This run uses the ASAP7 PDK with modified .lib files. The gates' delay, capacitance and power values were changed, so the results differ from those of the original ASAP7. The other PDK files (.lef, .gds, wire RC) are unchanged.

**src/rtl/mips_pkg.sv**
```systemverilog
// Shared encodings for the MIPS pipeline hazard controller: FSM states and
// ALU operand forward-select codes.
package mips_pkg;

  typedef enum logic [1:0] {
    HZ_RUN      = 2'd0,
    HZ_LU_STALL = 2'd1,
    HZ_BR_FLUSH = 2'd2,
    HZ_FREEZE   = 2'd3
  } hz_state_e;

  typedef logic [1:0] fwd_sel_t;

  localparam fwd_sel_t FWD_REG = 2'b00;
  localparam fwd_sel_t FWD_WB  = 2'b01;
  localparam fwd_sel_t FWD_MEM = 2'b10;

endpackage

```
**src/rtl/fwd_unit.sv**
```systemverilog
// Combinational EX-stage forwarding compare: selects MEM result, WB data or the
// register file for each ALU operand.
module fwd_unit
  import mips_pkg::*;
#(
  parameter int unsigned REG_AW = 5
) (
  input  logic [REG_AW-1:0] ex_rs_i,
  input  logic [REG_AW-1:0] ex_rt_i,
  input  logic              mem_reg_write_i,
  input  logic [REG_AW-1:0] mem_reg_desti_i,
  input  logic              wb_reg_write_i,
  input  logic [REG_AW-1:0] wb_reg_desti_i,
  output fwd_sel_t          fwd_a_o,
  output fwd_sel_t          fwd_b_o
);

  // MEM is younger than WB, so its result wins; $0 is hard-wired and never forwarded.
  function automatic fwd_sel_t sel_src(input logic [REG_AW-1:0] src);
    fwd_sel_t sel;
    sel = FWD_REG;
    if (mem_reg_write_i && (mem_reg_desti_i != '0) && (mem_reg_desti_i == src)) begin
      sel = FWD_MEM;
    end else if (wb_reg_write_i && (wb_reg_desti_i != '0) && (wb_reg_desti_i == src)) begin
      sel = FWD_WB;
    end
    return sel;
  endfunction

  always_comb begin
    fwd_a_o = sel_src(ex_rs_i);
    fwd_b_o = sel_src(ex_rt_i);
  end

endmodule

```
**src/rtl/pipeline_hazard_ctrl.sv**
```systemverilog
// Hazard controller for the 5-stage MIPS pipeline: forwarding, load-use stall,
// branch flush and req/ack freeze. Define HAZ_PERF_CNT_EN to add perf counters.
module pipeline_hazard_ctrl
  import mips_pkg::*;
#(
  parameter int unsigned REG_AW = 5,
  parameter int unsigned CNT_W  = 16
) (
  input  logic              clk,
  input  logic              rst,
  input  logic [REG_AW-1:0] id_rs,
  input  logic [REG_AW-1:0] id_rt,
  input  logic              id_uses_rt,
  input  logic [REG_AW-1:0] ex_rs,
  input  logic [REG_AW-1:0] ex_rt,
  input  logic              ex_MemRead,
  input  logic [REG_AW-1:0] ex_regDesti,
  input  logic              mem_regWrite,
  input  logic [REG_AW-1:0] mem_regDesti,
  input  logic              mem_PCSrc,
  input  logic              wb_regWrite,
  input  logic [REG_AW-1:0] wb_regDesti,
  input  logic              frz_req,
  output logic              frz_ack,
  output logic              pc_write,
  output logic              ifid_write,
  output logic              ifid_flush,
  output logic              idex_flush,
  output logic              exmem_flush,
  output logic [1:0]        fwd_a,
  output logic [1:0]        fwd_b,
  output logic [1:0]        hz_state
`ifdef HAZ_PERF_CNT_EN
  ,
  output logic [CNT_W-1:0]  stall_cnt,
  output logic [CNT_W-1:0]  flush_cnt,
  output logic [CNT_W-1:0]  frz_cnt
`endif
);

  hz_state_e state_q, state_d;
  logic      frz_ack_q;
  logic      lu;

  fwd_unit #(
    .REG_AW (REG_AW)
  ) u_fwd_unit (
    .ex_rs_i         (ex_rs),
    .ex_rt_i         (ex_rt),
    .mem_reg_write_i (mem_regWrite),
    .mem_reg_desti_i (mem_regDesti),
    .wb_reg_write_i  (wb_regWrite),
    .wb_reg_desti_i  (wb_regDesti),
    .fwd_a_o         (fwd_a),
    .fwd_b_o         (fwd_b)
  );

  assign lu = ex_MemRead && (ex_regDesti != '0) &&
              ((ex_regDesti == id_rs) || (id_uses_rt && (ex_regDesti == id_rt)));

  // Next state: branch beats load-use beats freeze; stall/flush last one cycle.
  always_comb begin
    state_d = state_q;
    unique case (state_q)
      HZ_RUN: begin
        if (mem_PCSrc) begin
          state_d = HZ_BR_FLUSH;
        end else if (lu) begin
          state_d = HZ_LU_STALL;
        end else if (frz_req) begin
          state_d = HZ_FREEZE;
        end else begin
          state_d = HZ_RUN;
        end
      end
      HZ_LU_STALL, HZ_BR_FLUSH, HZ_FREEZE: begin
        state_d = frz_req ? HZ_FREEZE : HZ_RUN;
      end
      default: state_d = HZ_RUN;
    endcase
  end

  always_comb begin
    pc_write    = 1'b1;
    ifid_write  = 1'b1;
    ifid_flush  = 1'b0;
    idex_flush  = 1'b0;
    exmem_flush = 1'b0;
    unique case (state_q)
      HZ_RUN: begin
        if (mem_PCSrc) begin
          ifid_flush  = 1'b1;
          idex_flush  = 1'b1;
          exmem_flush = 1'b1;
        end else if (lu) begin
          pc_write   = 1'b0;
          ifid_write = 1'b0;
          idex_flush = 1'b1;
        end
      end
      // Load-use is not re-evaluated here: the stalled load has already moved on.
      HZ_LU_STALL, HZ_BR_FLUSH: begin
        if (mem_PCSrc) begin
          ifid_flush  = 1'b1;
          idex_flush  = 1'b1;
          exmem_flush = 1'b1;
        end
      end
      HZ_FREEZE: begin
        pc_write   = 1'b0;
        ifid_write = 1'b0;
      end
      default: begin
        pc_write = 1'b1;
      end
    endcase
  end

  always_ff @(posedge clk) begin
    if (!rst) begin
      state_q   <= HZ_RUN;
      frz_ack_q <= 1'b0;
    end else begin
      state_q   <= state_d;
      frz_ack_q <= (state_d == HZ_FREEZE);
    end
  end

  assign frz_ack  = frz_ack_q;
  assign hz_state = state_q;

`ifdef HAZ_PERF_CNT_EN
  localparam logic [CNT_W-1:0] CntMax = '1;

  logic [CNT_W-1:0] stall_cnt_q, stall_cnt_d;
  logic [CNT_W-1:0] flush_cnt_q, flush_cnt_d;
  logic [CNT_W-1:0] frz_cnt_q,   frz_cnt_d;

  always_comb begin
    stall_cnt_d = stall_cnt_q;
    flush_cnt_d = flush_cnt_q;
    frz_cnt_d   = frz_cnt_q;
    if ((state_q == HZ_LU_STALL) && (stall_cnt_q != CntMax)) begin
      stall_cnt_d = stall_cnt_q + 1'b1;
    end
    if ((state_q == HZ_BR_FLUSH) && (flush_cnt_q != CntMax)) begin
      flush_cnt_d = flush_cnt_q + 1'b1;
    end
    if ((state_q == HZ_FREEZE) && (frz_cnt_q != CntMax)) begin
      frz_cnt_d = frz_cnt_q + 1'b1;
    end
  end

  always_ff @(posedge clk) begin
    if (!rst) begin
      stall_cnt_q <= '0;
      flush_cnt_q <= '0;
      frz_cnt_q   <= '0;
    end else begin
      stall_cnt_q <= stall_cnt_d;
      flush_cnt_q <= flush_cnt_d;
      frz_cnt_q   <= frz_cnt_d;
    end
  end

  assign stall_cnt = stall_cnt_q;
  assign flush_cnt = flush_cnt_q;
  assign frz_cnt   = frz_cnt_q;
`else
  logic unused_cnt_w;
  assign unused_cnt_w = ^CNT_W;
`endif

endmodule

```
**config.mk**
```make
export PLATFORM = asap7
export DESIGN_NAME = pipeline_hazard_ctrl
export DESIGN_NICKNAME = d
export VERILOG_FILES = /design/src/rtl/mips_pkg.sv /design/src/rtl/fwd_unit.sv /design/src/rtl/pipeline_hazard_ctrl.sv
export SDC_FILE = /design/constraint.sdc
export NUM_CORES = 1
export LEC_CHECK = 0
export BUFFER_PORTS_ARGS = -buffer_cell BUFx2_ASAP7_75t_R
export CAP_MARGIN = 0
export CORE_MARGIN = 1
export CORE_UTILIZATION = 31
export CORNER = TC
export DETAILED_ROUTE_END_ITERATION = 8
export GPL_ROUTABILITY_DRIVEN = 0
export SETUP_SLACK_MARGIN = 10.0
export SLEW_MARGIN = 5
export SYNTH_ARGS = -nofsm -noshare
export SYNTH_HDL_FRONTEND = slang
export SYNTH_HIERARCHICAL = 1
export SYNTH_MINIMUM_KEEP_SIZE = 0
export SYNTH_SLANG_ARGS = --single-unit
export TC_NLDM_LIB_FILES = /design/modified/asap7sc7p5t_AO_RVT_TT_nldm_211120.lib /design/modified/asap7sc7p5t_INVBUF_RVT_TT_nldm_220122.lib /design/modified/asap7sc7p5t_OA_RVT_TT_nldm_211120.lib /design/modified/asap7sc7p5t_SIMPLE_RVT_TT_nldm_211120.lib /design/modified/asap7sc7p5t_SEQ_RVT_TT_nldm_220123.lib
```
**constraint.sdc**
```tcl
# times in ps, capacitances in fF
create_clock -name clk -period 355 [get_ports clk]
set_clock_uncertainty 20 [all_clocks]
set_input_delay 35.5 -clock clk [delete_from_list [all_inputs] [get_ports clk]]
set_output_delay 35.5 -clock clk [all_outputs]
set_load 1 [all_outputs]
```
**asap7_excerpts/config.mk**
```make
# Excerpt of asap7/config.mk
# A value set with ?= is a default, which the design's own settings replace.
export DONT_USE_CELLS          = *x1p*_ASAP7* *xp*_ASAP7*
export DONT_USE_CELLS          += SDF* ICG*
export PLACE_DENSITY ?= 0.60
export MIN_ROUTING_LAYER       ?= M2
export MIN_CLK_ROUTING_LAYER   ?= M4
export MAX_ROUTING_LAYER       ?= M7
```
**asap7_excerpts/tech.lef**
```lef
# Excerpt of asap7/lef/asap7_tech_1x_201209.lef
LAYER M2
  TYPE ROUTING ;
  DIRECTION HORIZONTAL ;
  WIDTH 0.018 ;
  PITCH 0.045 0.036 ;
END M2
LAYER M3
  TYPE ROUTING ;
  DIRECTION VERTICAL ;
  PITCH 0.036 ;
  WIDTH 0.018 ;
END M3
LAYER M4
  TYPE ROUTING ;
  DIRECTION HORIZONTAL ;
  PITCH 0.048 ;
  WIDTH 0.024 ;
END M4
LAYER M5
  TYPE ROUTING ;
  DIRECTION VERTICAL ;
  PITCH 0.048 ;
  WIDTH 0.024 ;
END M5
LAYER M6
  TYPE ROUTING ;
  DIRECTION HORIZONTAL ;
  PITCH 0.064 ;
  WIDTH 0.032 ;
END M6
LAYER M7
  TYPE ROUTING ;
  DIRECTION VERTICAL ;
  PITCH 0.064 ;
  WIDTH 0.032 ;
  TYPE ROUTING ;
  DIRECTION VERTICAL ;
END M7
# Excerpt of asap7/lef/asap7sc7p5t_28_R_1x_220121a.lef
SITE asap7sc7p5t
  CLASS CORE ;
  SIZE 0.054 BY 0.270 ;
END asap7sc7p5t
```
**asap7_excerpts/setRC.tcl**
```tcl
# Excerpt of asap7/setRC.tcl
# Resistance in kohm and capacitance in fF, per um of wire. Final timing uses extracted values instead.
set_layer_rc -layer M2 -resistance 4.62311E-02 -capacitance 1.84542E-01
set_layer_rc -layer M3 -resistance 3.63251E-02 -capacitance 1.53955E-01
set_layer_rc -layer M4 -resistance 2.03083E-02 -capacitance 1.89434E-01
set_layer_rc -layer M5 -resistance 1.93005E-02 -capacitance 1.71593E-01
set_layer_rc -layer M6 -resistance 1.18619E-02 -capacitance 1.76146E-01
set_layer_rc -layer M7 -resistance 1.25311E-02 -capacitance 1.47030E-01
set_wire_rc -signal -resistance 3.23151E-02 -capacitance 1.73323E-01
set_wire_rc -clock -resistance 5.13971E-02 -capacitance 1.44549E-01
```
**asap7_excerpts/modified/cells.lib**
```liberty
/* modified .lib: these are not the original PDK's values */
/* An excerpt, not the whole library; the values are the modified ones that the flow read. It holds,
   for a selection of cell families, the type with the most total area after synthesis of run 1. It
   also covers part of the worst setup path after synthesis of run 1. Delay tables are given for
   some arcs of that path, cut to the rows and columns near its slews and loads. Where several
   tables fit an arc's edges, the slowest sets its delay; tables that set no delay on this path are
   left out. Further tables are examples, with their first few index points only. Units and nominal
   conditions, the same in each file, are given once. Everything else is left out. */
/* /design/modified/asap7sc7p5t_INVBUF_RVT_TT_nldm_220122.lib (modified) */
library (asap7sc7p5t_INVBUF_RVT_TT_nldm_211120) {
  delay_model : table_lookup;
  capacitive_load_unit (1,ff);
  leakage_power_unit : "1pW";
  time_unit : "1ps";
  voltage_unit : "1V";
  nom_voltage : 0.7;
  lu_table_template (delay_template_7x7_x1) {
    variable_1 : input_net_transition;
    variable_2 : total_output_net_capacitance;
  }
  cell (BUFx2_ASAP7_75t_R) {
    area : 0.0729;
    leakage_power () {
      value : 133.697;
    }
    pin (Y) {
      direction : output;
      function : "A";
      timing () {
        related_pin : "A";
        timing_sense : positive_unate;
        timing_type : combinational;
        cell_rise (delay_template_7x7_x1) {
          index_1 ("20, 40");
          index_2 ("2.88, 5.76");
          values ( \
            "41.0792, 50.7715", \
            "49.9744, 59.7679" \
          );
        }
      }
    }
    pin (A) {
      direction : input;
      capacitance : 0.432766;
      rise_capacitance : 0.432766;
      fall_capacitance : 0.432726;
    }
  }
  cell (INVx1_ASAP7_75t_R) {
    area : 0.04374;
    leakage_power () {
      value : 68.5528;
    }
    pin (Y) {
      direction : output;
      function : "!A";
      timing () {
        related_pin : "A";
        timing_sense : negative_unate;
        timing_type : combinational;
        cell_rise (delay_template_7x7_x1) {
          index_1 ("5, 10, 20");
          index_2 ("0.72, 1.44");
          values ( \
            "6.76901, 9.64443", \
            "8.52537, 11.3836", \
            "11.3613, 14.9632" \
          );
        }
      }
    }
    pin (A) {
      direction : input;
      capacitance : 0.582732;
      rise_capacitance : 0.582732;
      fall_capacitance : 0.582468;
    }
  }
}
/* /design/modified/asap7sc7p5t_OA_RVT_TT_nldm_211120.lib (modified) */
library (asap7sc7p5t_OA_RVT_TT_nldm_211120) {
  lu_table_template (delay_template_7x7_x1) {
    variable_1 : input_net_transition;
    variable_2 : total_output_net_capacitance;
  }
  cell (OA21x2_ASAP7_75t_R) {
    area : 0.10206;
    leakage_power () {
      value : 124.475;
    }
    pin (Y) {
      direction : output;
      function : "(A1 * B) + (A2 * B)";
    }
    pin (A1) {
      direction : input;
      capacitance : 0.521403;
      rise_capacitance : 0.514316;
      fall_capacitance : 0.521403;
    }
    pin (A2) {
      direction : input;
      capacitance : 0.549798;
      rise_capacitance : 0.548889;
      fall_capacitance : 0.549798;
    }
    pin (B) {
      direction : input;
      capacitance : 0.538295;
      rise_capacitance : 0.538295;
      fall_capacitance : 0.531204;
    }
  }
  cell (OA22x2_ASAP7_75t_R) {
    area : 0.1458;
    pin (Y) {
      direction : output;
      function : "(A1 * B1) + (A1 * B2) + (A2 * B1) + (A2 * B2)";
      timing () {
        related_pin : "B2";
        timing_sense : positive_unate;
        timing_type : combinational;
        when : "(A1 * !A2 * !B1)";
        cell_fall (delay_template_7x7_x1) {
          index_1 ("10, 20, 40");
          index_2 ("1.44, 2.88");
          values ( \
            "42.9323, 48.6778", \
            "47.8995, 53.6326", \
            "57.8529, 63.5884" \
          );
        }
      }
    }
    pin (A1) {
      direction : input;
      capacitance : 0.514401;
      rise_capacitance : 0.508142;
      fall_capacitance : 0.514401;
    }
    pin (A2) {
      direction : input;
      capacitance : 0.550711;
      rise_capacitance : 0.550711;
      fall_capacitance : 0.55016;
    }
    pin (B1) {
      direction : input;
      capacitance : 0.470143;
      rise_capacitance : 0.470068;
      fall_capacitance : 0.470143;
    }
    pin (B2) {
      direction : input;
      capacitance : 0.521379;
      rise_capacitance : 0.521379;
      fall_capacitance : 0.514989;
    }
  }
}
/* /design/modified/asap7sc7p5t_SIMPLE_RVT_TT_nldm_211120.lib (modified) */
library (asap7sc7p5t_SIMPLE_RVT_TT_nldm_211120) {
  lu_table_template (delay_template_7x7_x1) {
    variable_1 : input_net_transition;
    variable_2 : total_output_net_capacitance;
  }
  power_lut_template (power_template_7x7_x1) {
    variable_1 : input_transition_time;
    variable_2 : total_output_net_capacitance;
  }
  cell (AND4x1_ASAP7_75t_R) {
    area : 0.10206;
    leakage_power () {
      value : 86.6001;
    }
    pin (Y) {
      direction : output;
      function : "(A * B * C * D)";
      timing () {
        related_pin : "A";
        timing_sense : positive_unate;
        timing_type : combinational;
        cell_rise (delay_template_7x7_x1) {
          index_1 ("20, 40");
          index_2 ("1.44, 2.88, 5.76, 11.52");
          values ( \
            "47.3377, 56.9672, 73.8903, 105.825", \
            "54.5673, 64.2041, 81.2031, 113.178" \
          );
        }
      }
    }
    pin (A) {
      direction : input;
      capacitance : 0.481642;
      rise_capacitance : 0.480705;
      fall_capacitance : 0.481642;
    }
    pin (B) {
      direction : input;
      capacitance : 0.447542;
      rise_capacitance : 0.447542;
      fall_capacitance : 0.438347;
    }
    pin (C) {
      direction : input;
      capacitance : 0.444936;
      rise_capacitance : 0.444936;
      fall_capacitance : 0.434233;
    }
    pin (D) {
      direction : input;
      capacitance : 0.459901;
      rise_capacitance : 0.459901;
      fall_capacitance : 0.44939;
    }
  }
  cell (NAND2x1_ASAP7_75t_R) {
    area : 0.08748;
    pin (Y) {
      direction : output;
      function : "(!A) + (!B)";
      timing () {
        related_pin : "A";
        timing_sense : negative_unate;
        timing_type : combinational;
        cell_fall (delay_template_7x7_x1) {
          index_1 ("40, 80");
          index_2 ("0.72, 1.44");
          values ( \
            "21.2881, 26.2577", \
            "26.2192, 33.0258" \
          );
        }
      }
    }
    pin (A) {
      direction : input;
      capacitance : 1.11891;
      rise_capacitance : 1.11891;
      fall_capacitance : 1.07799;
    }
    pin (B) {
      direction : input;
      capacitance : 1.11907;
      rise_capacitance : 1.11739;
      fall_capacitance : 1.11907;
    }
  }
  cell (NAND3x1_ASAP7_75t_R) {
    area : 0.16038;
    leakage_power () {
      value : 173.139;
    }
    pin (Y) {
      direction : output;
      function : "(!A) + (!B) + (!C)";
    }
    pin (A) {
      direction : input;
      capacitance : 1.46175;
      rise_capacitance : 1.46051;
      fall_capacitance : 1.46175;
    }
    pin (B) {
      direction : input;
      capacitance : 1.42417;
      rise_capacitance : 1.42417;
      fall_capacitance : 1.3641;
    }
    pin (C) {
      direction : input;
      capacitance : 1.36504;
      rise_capacitance : 1.36504;
      fall_capacitance : 1.2993;
    }
  }
  cell (NOR3x2_ASAP7_75t_R) {
    area : 0.2916;
    leakage_power () {
      value : 174.256;
    }
    pin (Y) {
      direction : output;
      function : "(!A * !B * !C)";
      timing () {
        related_pin : "A";
        timing_sense : negative_unate;
        timing_type : combinational;
        cell_rise (delay_template_7x7_x1) {
          index_1 ("5, 10");
          index_2 ("1.44, 2.88");
          values ( \
            "16.2512, 21.4714", \
            "18.5715, 23.7641" \
          );
        }
      }
      internal_power () {
        related_pin : "C";
        rise_power (power_template_7x7_x1) {
          index_1 ("5, 10, 20");
          index_2 ("1.44, 2.88, 5.76");
          values ( \
            "1.01725, 1.01916, 1.02077", \
            "1.01292, 1.01588, 1.01815", \
            "1.00658, 1.01006, 1.0136" \
          );
        }
      }
    }
    pin (A) {
      direction : input;
      capacitance : 3.19542;
      rise_capacitance : 3.19542;
      fall_capacitance : 3.18601;
    }
    pin (B) {
      direction : input;
      capacitance : 3.12497;
      rise_capacitance : 3.00266;
      fall_capacitance : 3.12497;
    }
    pin (C) {
      direction : input;
      capacitance : 2.88274;
      rise_capacitance : 2.74703;
      fall_capacitance : 2.88274;
    }
  }
  cell (OR5x1_ASAP7_75t_R) {
    area : 0.11664;
    leakage_power () {
      value : 69.1399;
    }
    pin (Y) {
      direction : output;
      function : "(A) + (B) + (C) + (D) + (E)";
      timing () {
        related_pin : "A";
        timing_sense : positive_unate;
        timing_type : combinational;
        cell_rise (delay_template_7x7_x1) {
          index_1 ("5, 10, 20");
          index_2 ("0.72, 1.44");
          values ( \
            "20.015, 23.9314", \
            "22.1102, 25.9956", \
            "26.1148, 29.9712" \
          );
        }
      }
    }
    pin (A) {
      direction : input;
      capacitance : 0.532161;
      rise_capacitance : 0.532161;
      fall_capacitance : 0.530756;
    }
    pin (B) {
      direction : input;
      capacitance : 0.483757;
      rise_capacitance : 0.471901;
      fall_capacitance : 0.483757;
    }
    pin (C) {
      direction : input;
      capacitance : 0.482046;
      rise_capacitance : 0.46985;
      fall_capacitance : 0.482046;
    }
    pin (D) {
      direction : input;
      capacitance : 0.482695;
      rise_capacitance : 0.470752;
      fall_capacitance : 0.482695;
    }
    pin (E) {
      direction : input;
      capacitance : 0.521122;
      rise_capacitance : 0.508314;
      fall_capacitance : 0.521122;
    }
  }
  cell (XOR2x2_ASAP7_75t_R) {
    area : 0.16038;
    leakage_power () {
      value : 294.333;
    }
    pin (Y) {
      direction : output;
      function : "(A * !B) + (!A * B)";
      timing () {
        related_pin : "A";
        timing_sense : positive_unate;
        timing_type : combinational;
        when : "!B";
        cell_rise (delay_template_7x7_x1) {
          index_1 ("5, 10, 20");
          index_2 ("1.44, 2.88");
          values ( \
            "41.6592, 48.7244", \
            "43.8408, 50.9011", \
            "47.8859, 54.9133" \
          );
        }
      }
      internal_power () {
        related_pin : "B";
        when : "!A";
        rise_power (power_template_7x7_x1) {
          index_1 ("5, 10, 20");
          index_2 ("1.44, 2.88, 5.76");
          values ( \
            "0.138641, 0.142977, 0.14852", \
            "0.136679, 0.141254, 0.146874", \
            "0.134728, 0.138802, 0.142065" \
          );
        }
      }
    }
    pin (A) {
      direction : input;
      capacitance : 1.105;
      rise_capacitance : 1.00698;
      fall_capacitance : 1.105;
    }
    pin (B) {
      direction : input;
      capacitance : 1.16644;
      rise_capacitance : 1.16644;
      fall_capacitance : 1.1572;
    }
  }
}
/* /design/modified/asap7sc7p5t_SEQ_RVT_TT_nldm_220123.lib (modified) */
library (asap7sc7p5t_SEQ_RVT_TT_nldm_220123) {
  lu_table_template (delay_template_7x7) {
    variable_1 : input_net_transition;
    variable_2 : total_output_net_capacitance;
  }
  power_lut_template (passive_power_template_7x1) {
    variable_1 : input_transition_time;
  }
  cell (DFFHQNx1_ASAP7_75t_R) {
    area : 0.2916;
    leakage_power () {
      value : 259.603;
    }
    pin (QN) {
      direction : output;
      function : "IQN";
      timing () {
        related_pin : "CLK";
        timing_sense : non_unate;
        timing_type : rising_edge;
        cell_rise (delay_template_7x7) {
          index_1 ("5, 10, 20");
          index_2 ("0.72, 1.44, 2.88");
          values ( \
            "62.3578, 68.8388, 79.3942", \
            "64.653, 71.1413, 81.699", \
            "68.9866, 75.4767, 86.0332" \
          );
        }
      }
    }
    pin (CLK) {
      direction : input;
      capacitance : 0.579178;
      rise_capacitance : 0.57885;
      fall_capacitance : 0.579178;
      internal_power () {
        when : "(!D * !QN)";
        fall_power (passive_power_template_7x1) {
          index_1 ("5, 10");
          values ( \
            "0.367256, 0.365059" \
          );
        }
      }
    }
    pin (D) {
      direction : input;
      capacitance : 0.681763;
      rise_capacitance : 0.681763;
      fall_capacitance : 0.677961;
    }
    ff (IQN,IQNN) {
      clocked_on : "CLK";
      next_state : "!D";
    }
  }
}
```
Results with the modified .lib:
# Word level (Yosys, flattened, before mapping)
# Cells that the tools add are included.
[word_totals]
reg_bits = 3
ramBits = 0
n_memories = 0
rom_bits = 0
out_inout_bits = 12
in_bits = 43
latchBits = 0
wordCells = 45
[classes]
n_bitwise = 0
order_cmp = 0
div_mod_pow = 0
addsub = 0
shift = 0
n_reduce_logical = 17
n_eq_ne = 10
mux = 16
mul = 0
[ops]
columns = ["op", "n"]
rows = [
  ["$eq 5x5->1", 6],
  ["$reduce_bool 5->1", 3],
  ["$mux 2", 5],
  ["$logic_and 1x1->1", 9],
  ["$mux 1", 8],
  ["$eq 2x2->1 const B", 3],
  ["$reduce_or 3->1", 2],
  ["$pmux 1 s2", 2],
  ["$pmux 2 s2", 1],
  ["$eq 2x1->1 const B", 1],
  ["$logic_not 2->1", 1],
  ["$reduce_or 2->1", 1],
  ["$logic_or 1x1->1", 1],
]

# Depth between registers and ports, before layout
# Gate-level depths: netlist of run 1.
[depth]
ltp_word = 8
depth_mapped = 5
mapped_depth_nobuf = 4

# Hierarchy
# Netlist of run 1, hierarchy kept.
[by_module_without_submodules]
columns = ["mod", "cells_per_inst", "area_per_inst_um2", "seq_area_each_um2", "instances"]
rows = [
  ["fwd_unit", 33, 5.132, 0.000, 1],
  ["pipeline_hazard_ctrl", 41, 5.059, 0.875, 1],
]

# Worst setup path before layout of run 1
# No wires, ideal clock.
[synth_timing]
kind = "register to output"
start = "reg state_q[1] (netlist: hz_state[1])"
end = "out pc_write"
stages_incl_launch_ff = 6
required_ps = 299.5
path_buffers = 2
arrival_ps = 285.2
setup_slack_ps = 14.3
path_cell_list = "DFFHQNx1 -> BUFx2 -> AND4x1 -> NAND2x1 -> OA22x2 -> BUFx2"
[synth_between]
elab_chain_len = 2
elab_cells_between_ends = 3
classes_between = "1 x eq/ne; 1 x mux; 1 x reduce/logical"
[synth_rtl]
columns = ["element", "line", "source"]
rows = [
  ["start: declaration", "pipeline_hazard_ctrl.sv:41", "hz_state_e state_q, state_d;"],
  ["start signal: assignment", "pipeline_hazard_ctrl.sv:124", "state_q <= state_d;"],
  ["$eq 2x2->1 or $logic_not 2->1 (tied branches)", "-", ""],
  ["$pmux 1 s2 (*)", "-", ""],
  ["end: declaration", "pipeline_hazard_ctrl.sv:25", "output logic pc_write,"],
]
# Mark *: on every way between the ends. The rest lies on a longest branch, timed or not.

# Final worst setup path of run 1
[layout_timing]
start = "reg state_q[0] (netlist: hz_state[0])"
end = "out pc_write"
[layout_between]
elab_chain_len = 2
elab_cells_between_ends = 3
classes_between = "1 x eq/ne; 1 x mux; 1 x reduce/logical"
[layout_rtl]
columns = ["element", "line", "source"]
rows = [
  ["$eq 2x2->1 or $logic_not 2->1 (tied branches)", "pipeline_hazard_ctrl.sv:89", "unique case (state_q)"],
  ["$pmux 1 s2 (*)", "pipeline_hazard_ctrl.sv:89", ""],
]
# Marks and branches as above.

# The excerpt's cells in the synthesized netlist of run 1
[synth_cell_usage]
columns = ["cell_type", "n", "area_um2"]
rows = [
  ["XOR2x2", 19, 3.047],
  ["DFFHQNx1", 3, 0.875],
  ["NOR3x2", 2, 0.583],
  ["OR5x1", 5, 0.583],
  ["OA21x2", 4, 0.408],
  ["NAND3x1", 2, 0.321],
  ["AND4x1", 3, 0.306],
  ["BUFx2", 4, 0.292],
  ["INVx1", 6, 0.262],
  ["NAND2x1", 3, 0.262],
  ["OA22x2", 1, 0.146],
  ["types not in the excerpt (8)", 22, 3.106],
  ["all cells", 74, 10.191],
]

# Cell delays on the worst setup path before layout of run 1
# No wires, ideal clock.
[synth_launch]
kind = "register to output"
launch_clock_arrival_ps = 0.0
[synth_path_arcs]
columns = ["cell_type", "pins", "edges", "in_slew_ps", "output_load_fF", "cell_delay_ps", "t_out_ps"]
rows = [
  ["DFFHQNx1", "CLK to QN", "rise to rise", 0.0, 0.43, 57.5, 57.5],
  ["BUFx2", "A to Y", "rise to rise", 20.2, 4.55, 46.8, 104.3],
  ["AND4x1", "A to Y", "rise to rise", 38.5, 3.13, 65.1, 169.4],
  ["NAND2x1", "A to Y", "rise to fall", 48.8, 1.06, 24.9, 194.3],
  ["OA22x2", "B2 to Y", "fall to fall", 33.2, 1.43, 54.4, 248.8],
  ["BUFx2", "A to Y", "fall to fall", 19.2, 1.00, 36.4, 285.2],
]
[synth_capture]
arrival_ps = 285.2
required_ps = 299.5
setup_slack_ps = 14.3

Results with the modified .lib:
==> impl_metrics.ini, run 1 <==
[logic_synthesis]
synthDistinctLibCells = 19
synth_area_leader_cell = XOR2x2
synth_adder_area_share_pct = 0
syn-cell-area_um2 = 10.2
postSynthCellCount = 74
synth_top_area_share_pct = 29.9
synth_fp_nets = 117
synth_warnings = 33
synth_compound_area_share_pct = 8.87
synth_comb_area_leader = XOR/XNOR gates
syn-mean-instance-area_um2 = 0.138
synthArstFlopShare_pct = 0
synthXorXnorAreaFrac_pct = 48.1
yosysMostFrequentCell = XOR2x2
yosys-top-cells-area = XOR2x2 (30%), XNOR2x1 (10%), DFFHQNx1 (8.6%), XNOR2x2 (7.9%), NOR3x2 (5.7%)
ys_ff_latch = 3
synth_seq_area_share_pct = 8.58
ys.flop_type = DFFHQNx1
synth-simple-area-share_pct = 26.2
synth_commonest_cells = XOR2x2 (19), INVx1 (6), XNOR2x1 (6), OR5x1 (5), XNOR2x2 (5)

[final_layout]
layout.nets = 189
drive_above_1_share_pct = 77.2
antennaDiodeCount = 0
fin_area_um2 = 17.5
final_util_pct = 57.0
area_delta_synth_final_pct = 71.3

[clock_network]
cts_root_buffer = BUFx2
clk_latency_ps = 57
numCtsBuffers = 3
cts_tree = done
holdBufCountCts = 0
ctsHtreeMaxLevel = 1
cts.sinks = 3
clk_pin_slew_ps = 17
cts_max_path_buffers = 2

[routing]
drt_iter0_markers = 18
firstDrtPassIters = 2
dr_wl_m3_um = 108
drcViolationCount = 0
wirelength_um = 267
wl_per_cell_um = 1.44
wl_m2_um = 76
wl_m4_um = 27
vias_per_cell = 5.21
drt.antenna.violating_nets = 0
dr_total_vias = 963

[global_route]
grt_pass1_wl_um = 417
grt_max_degree = 5
grt_pass1_vias = 1080
grt.total_usage_pct = 5.46
gr-total-overflow = 0

[sta]
period_share_pct = 104
tightest_slew_ps = 59.8
hold_ws_ps = 11.8
slew_headroom_pct = 81.3
maxSlewViolCount = 0
final-setup-viol-count = 3
rsz0062_at_grt = true
fmaxAchievable_mhz = 2720
post-route-min-period_ps = 367
setup_ws_ps = -12.4
hold_viol = 0

[worst_setup_path]
path_buf_inv = 1
critPathCaptureType = output port
cp_max_fo = 4
cpPeakStageDelay_ps = 88
rrSetupSlack_ps = 27
regToRegEndpoint = hz_state[0]
path_delay_family = flip-flops
path_cells = AND4x1 > NAND2x1 > OA22x2 > BUFx3
crit_cells = 4
critPathLaunchType = flip-flop
crit_type = flip-flop to output port
cp_slowest_cell = DFFHQNx1
rr_worst_depth = 6
required_ps = 300
cp.arrival_ps = 312
crit_end = pc_write
worstSetupStartpoint = hz_state[0]
rr_startpoint = hz_state[1]

[die]
die_area_um2 = 59.8
die_w_um = 7.73
rows = 20
start_util_pct = 33.3
core_area_um2 = 30.6
ios = 55
chipHeight_um = 7.73

[power_and_ir_drop]
p_per_area_nw_per_um2 = 3690
total_power_uw = 64.4
peakVddDrop_mv = 2.39
p_leak_nw = 15.8

[placement]
pre_cts_ws_ps = -16.8
io_buffer_count = 54
hpwl_um = 244
post_dp_cell_area_um2 = 15.9

[job]
cap_violations = 0

[run_status]
outcome = complete, but fails checks
violations = setup timing

[hold_path]
hp-class = input pin to flip-flop
## logic make-up after synthesis
kind of cell	after synthesis
AOI/OAI and AO/OA	8
xor gates and xnor gates	30
buffers and inverters	12
DFF	3
and+or+nand+nor	21
## metal layers
layer / global-route usage (%) / part of all wire [%] / up-vias
M1: - / - / 386
M2: 9.81 / 28 / 456
M3: 9.64 / 40 / 74
M4: 2.17 / 10 / 47
M5: 5.65 / 21 / 0
M6: 0 / 0 / 0
M7: 0 / 0 / -
## flip-flops by register name, indices dropped and copies added (netlist names)
name / flops
frz_ack: 1
hz_state: 2
## power breakdown
| group | switching, mW | leakage (nW) | internal [mW] |
|---|---|---|---|
| Combinational | 0.0161 | 14.8 | 0.0263 |
| Sequential | 0.000717 | 0.770 | 0.00685 |
| Clock | 0.00526 | 0.235 | 0.00917 |
## per-stage QoR
step	std cells	TNS (ps)
final	185	-34.7
after detailed placement	176	-38.9
after floorplan	74	0
after global routing	185	-75.6
after CTS	184	-35.8
after global placement	176	-34.8
## tightest hold or removal path: cells and delay by family
family          cells  cell delay (ps)
simple gates        1               24
buf+inv             1               29
compound gates      1               18
## final cells by class
type | instances | area (µm²)
Fill cell | 168 | 13.2
Multi-Input combinational cell | 59 | 8.66
Timing Repair Buffer | 73 | 6.21
Tap cell | 40 | 1.17
Sequential cell | 3 | 0.875
Inverter | 6 | 0.277
Clock buffer | 3 | 0.219
Clock inverter | 1 | 0.0437
## what timing repair did
item | 4_1_cts | 5_1_grt
resized for setup | 18 | 14
setup buffers | 4 | 1
pin swaps | 15 | 12
setup endpoints to repair | 5 | 7
## cells in the final DEF, fill, tap and decap left out, types with 2 or more instances in the layout
cell / count
NAND3x1: 2
XNOR2x2: 5
BUFx6f: 3
BUFx2: 39
DFFHQNx1: 3
BUFx4f: 6
NOR3x2: 2
OR5x1: 5
XNOR2x1: 6
AND3x1: 2
XOR2x2: 19
AND4x1: 2
OAI21x1: 3
NAND2x1: 2
OA21x2: 4
BUFx3: 28
INVx1: 6
## worst min-delay path by stage
stage / startpoint / slack [ps] / cells past startpoint / endpoint
after floorplan: rst / 34 / 2 / hz_state[0]
after global placement: rst / 74 / 3 / hz_state[0]
after CTS: rst / 12 / 3 / hz_state[0]
after detailed placement: rst / 76 / 3 / hz_state[0]
final: rst / 12 / 3 / hz_state[0]
after global routing: rst / 14 / 3 / hz_state[0]
Note: power is estimated with default switching activity, not from simulation.
==> run 2, diff against run 1 <==
- GPL_TIMING_DRIVEN: not set -> 0
Results with the modified .lib:
==> impl_metrics.ini, run 2 (same netlist as run 1, synthesis figures left out) <==
[global_route]
grt_max_degree = 6
gr-total-overflow = 0
grt_pass1_vias = 1096
use_m3_pct = 10.3
grt_pass1_wl_um = 434
m2_usage_pct = 10.7
grt.total_usage_pct = 5.79
grt.m4_usage_pct = 1.89
busiest_layer = M2

[sta]
tightest_slew_ps = 58.5
setup_ws_ps = -54.2
post-route-min-period_ps = 409
hold_viol = 0
rsz0062_at_grt = true
tns_ps = -168
slew_headroom_pct = 81.7
final-setup-viol-count = 5
period_share_pct = 115
fmaxAchievable_mhz = 2440
maxSlewViolCount = 0

[die]
core_area_um2 = 30.6
chipHeight_um = 7.73
ios = 55
die_w_um = 7.73
rows = 20
die_area_um2 = 59.8
start_util_pct = 33.3

[job]
cap_violations = 0

[worst_setup_path]
rrSetupSlack_ps = 23
required_ps = 300
critPathCaptureType = output port
critPathLaunchType = flip-flop
cp_max_fo = 4
cp.arrival_ps = 354
crit_type = flip-flop to output port

[power_and_ir_drop]
p_leak_nw = 19.4
peakVddDrop_mv = 2.29
p_per_area_nw_per_um2 = 3690
total_power_uw = 70.9

[clock_network]
ctsHtreeMaxLevel = 1
clk_pin_slew_ps = 17
cts_tree = done
cts_max_path_buffers = 2
numCtsBuffers = 3
clk_latency_ps = 57
cts.sinks = 3
cts_root_buffer = BUFx2

[routing]
wl_per_cell_um = 1.50
drt_iter0_markers = 9
vias_per_cell = 5.36
dr_total_vias = 987
firstDrtPassIters = 2
wirelength_um = 276
drt.antenna.violating_nets = 0
drcViolationCount = 0

[final_layout]
antennaDiodeCount = 0
area_delta_synth_final_pct = 88.6
fin_area_um2 = 19.2
final_common_cell = BUFx2
mostFrequentLayoutCells = BUFx2 (40), XOR2x2 (19), BUFx3 (14)
layout.nets = 188
drive_above_1_share_pct = 77.1
largest_reg_flops = 2
layoutNonFillerInstCount = 184

[placement]
dpl.cell_count = 168
post_dp_cell_area_um2 = 15.3
io_buffer_count = 54
pre_cts_ws_ps = -43.5
hpwl_um = 236

[run_status]
outcome = complete, but fails checks
violations = setup timing

[hold_path]
hp-class = input pin to flip-flop
-- run 2: cell count changes in the layout (fill, tap and decap cells not counted), moves of 3 or more --
cell	change
BUFx3	-14
BUFx4f	-3
BUFx6f	+6
BUFx12f	+9
-- run 2: worst paths after layout --
kind              cells after the start     endpoint         from
setup reg to reg                      7  hz_state[0]  hz_state[1]
hold reg to reg                       4  hz_state[0]  hz_state[1]
hold / removal                        4  hz_state[0]      frz_req
setup / recovery                      6     pc_write  hz_state[1]
-- run 2: critical path: stages (launching register included) --
cell and delay [ps]:
DFFHQNx1 71, BUFx6f 37, AND4x2 52, NAND2x1 23, OA22x2 54, BUFx3 33
BUFx6f 27
-- run 2: final cells by class --
type / instances / area [µm²]
fillers: 163 / 11.4
inverters: 6 / 0.292
clock inverters: 1 / 0.0437
flip-flops and latches: 3 / 0.875
clock buffers: 3 / 0.219
multi-input cells: 59 / 8.68
plain buffers: 6 / 0.744
well taps: 40 / 1.17
repair buffers: 66 / 7.20
-- run 2: what timing repair did --
item,in CTS,in global routing
setup endpoints to repair,6,8
gates resized for setup,49,19
pin swaps,15,16
hold buffers,0,0
setup buffers,9,5
-- run 2: per-layer routing --
metal / wire, µm / up-vias
M1: - / 385
M2: 81 / 487
M3: 122 / 68
M4: 19 / 47
M5: 53 / 0
M6: 0 / 0
M7: 0 / -
-- run 2: through the flow --
step	hold slack (ps)	utilization, %
after floorplan	34.4	-
after global placement	74.4	50.0
after detailed placement	74.8	50.0
after CTS	11.5	58.2
after global routing	14.8	62.8
final	14.7	62.8
-- run 2: power breakdown --
group / internal, mW / leakage [nW] / switching [mW]
clock: 0.00917 / 0.235 / 0.00515
combinational: 0.0321 / 18.4 / 0.0173
sequential: 0.00685 / 0.770 / 0.000239
==> run 3, diff against run 2 <==
- CORE_UTILIZATION: 31 -> 43
- PLACE_DENSITY: not set -> 0.81
Results with the modified .lib:
==> impl_metrics.ini, run 3 (same netlist as run 1, synthesis figures left out) <==
[run_status]
outcome = complete, but fails checks
violations = setup timing

[sta]
post-route-min-period_ps = 411
tightest_slew_ps = 58.9
final-setup-viol-count = 6
period_share_pct = 116
slew_headroom_pct = 81.6
setup_ws_ps = -55.6
tns_ps = -183
fmaxAchievable_mhz = 2440
hold_viol = 0
maxSlewViolCount = 0
rsz0062_at_grt = true

[worst_setup_path]
crit_type = flip-flop to output port
required_ps = 300
critPathLaunchType = flip-flop
cp.arrival_ps = 355
critPathCaptureType = output port
cp_max_fo = 3

[clock_network]
cts_root_buffer = BUFx2
cts.sinks = 3
clk_pin_slew_ps = 17
clk_latency_ps = 58
numCtsBuffers = 3
holdBufCountCts = 0
cts_max_path_buffers = 2
cts_tree = done
ctsHtreeMaxLevel = 1

[routing]
wl_m2_um = 85
drcViolationCount = 0
vias_per_cell = 5.43
wl_per_cell_um = 1.67
dr_wl_m3_um = 152
dr_total_vias = 967
drt.antenna.violating_nets = 0
drt_iter0_markers = 8
firstDrtPassIters = 2
wl_m4_um = 20
wirelength_um = 298

[final_layout]
final_util_pct = 85.0
area_delta_synth_final_pct = 84.0
antennaDiodeCount = 0
largest_reg_flops = 2
final_common_cell = BUFx2
layout.nets = 188
fillers = 108
mostFrequentLayoutCells = BUFx2 (40), XOR2x2 (19), BUFx3 (16)
drive_above_1_share_pct = 77.1

[placement]
io_buffer_count = 54
hpwl_um = 224
pre_cts_ws_ps = -40.9

[power_and_ir_drop]
p_leak_nw = 19.0
peakVddDrop_mv = 2.05
p_per_area_nw_per_um2 = 3770

[global_route]
grt_max_degree = 6
grt_pass1_wl_um = 446
grt.total_usage_pct = 7.49
gr-total-overflow = 0
grt_pass1_vias = 1083

[hold_path]
hp-class = input pin to flip-flop

[die]
die_w_um = 6.87
die_area_um2 = 47.2
start_util_pct = 46.2
core_area_um2 = 22.1
rows = 17
chipHeight_um = 6.87
ios = 55

[job]
cap_violations = 0
run 3: repair_timing:
item	in CTS	in global routing
pin swaps	15	12
gates resized for setup	45	17
endpoints found under the setup margin	6	7
gates cloned	0	0
setup buffers	7	5
run 3: worst paths after layout:
path,depth (start not counted),end,slack (ps),from
max reg2reg,7,hz_state[0],15,hz_state[1]
min,3,hz_state[0],17,rst
min reg2reg,4,hz_state[0],132,hz_state[1]
max,6,pc_write,-56,hz_state[0]
run 3: report_power, final:
part           switching (mW)  total (mW)  internal [mW]
Combinational          0.0176      0.0488         0.0311
Clock                 0.00557      0.0148        0.00918
Sequential           0.000248     0.00709        0.00684
Total                  0.0234      0.0706         0.0472
run 3: critical path: stages, from the launching register on:
cell,delay [ps]
DFFHQNx1,71
BUFx6f,38
AND4x2,54
NAND2x1,23
OA22x2,51
BUFx3,32
BUFx6f,27
run 3: stage by stage:
step                total power [mW]  cell area (µm²)  cells  hold WS (ps)
floorplan                     0.0261             10.2     74          34.4
global placement              0.0422             15.1    162          73.5
detailed placement            0.0428             15.1    162          75.9
CTS                           0.0650             17.4    173          11.0
global route                  0.0733             18.7    178          17.6
finish                        0.0706             18.7    178          16.6
run 3: metal layers:
| metal | share of wire [%] | vias up | GRT usage, % |
|---|---|---|---|
| M1 | - | 384 | - |
| M2 | 29 | 467 | 10.9 |
| M3 | 51 | 72 | 16.0 |
| M4 | 6.7 | 44 | 2.66 |
| M5 | 13 | 0 | 7.18 |
| M6 | 0 | 0 | 0 |
| M7 | 0 | - | 0 |
run 3: layout make-up:
type	instances	area (µm²)	share of cell area, %
clock inverters	1	0.0437	0.233
flip-flops and latches	3	0.875	4.67
multi-input cells	59	8.68	46.3
well taps	34	0.991	5.29
inverters	6	0.292	1.56
repair buffers	66	6.91	36.9
plain buffers	6	0.744	3.97
clock buffers	3	0.219	1.17
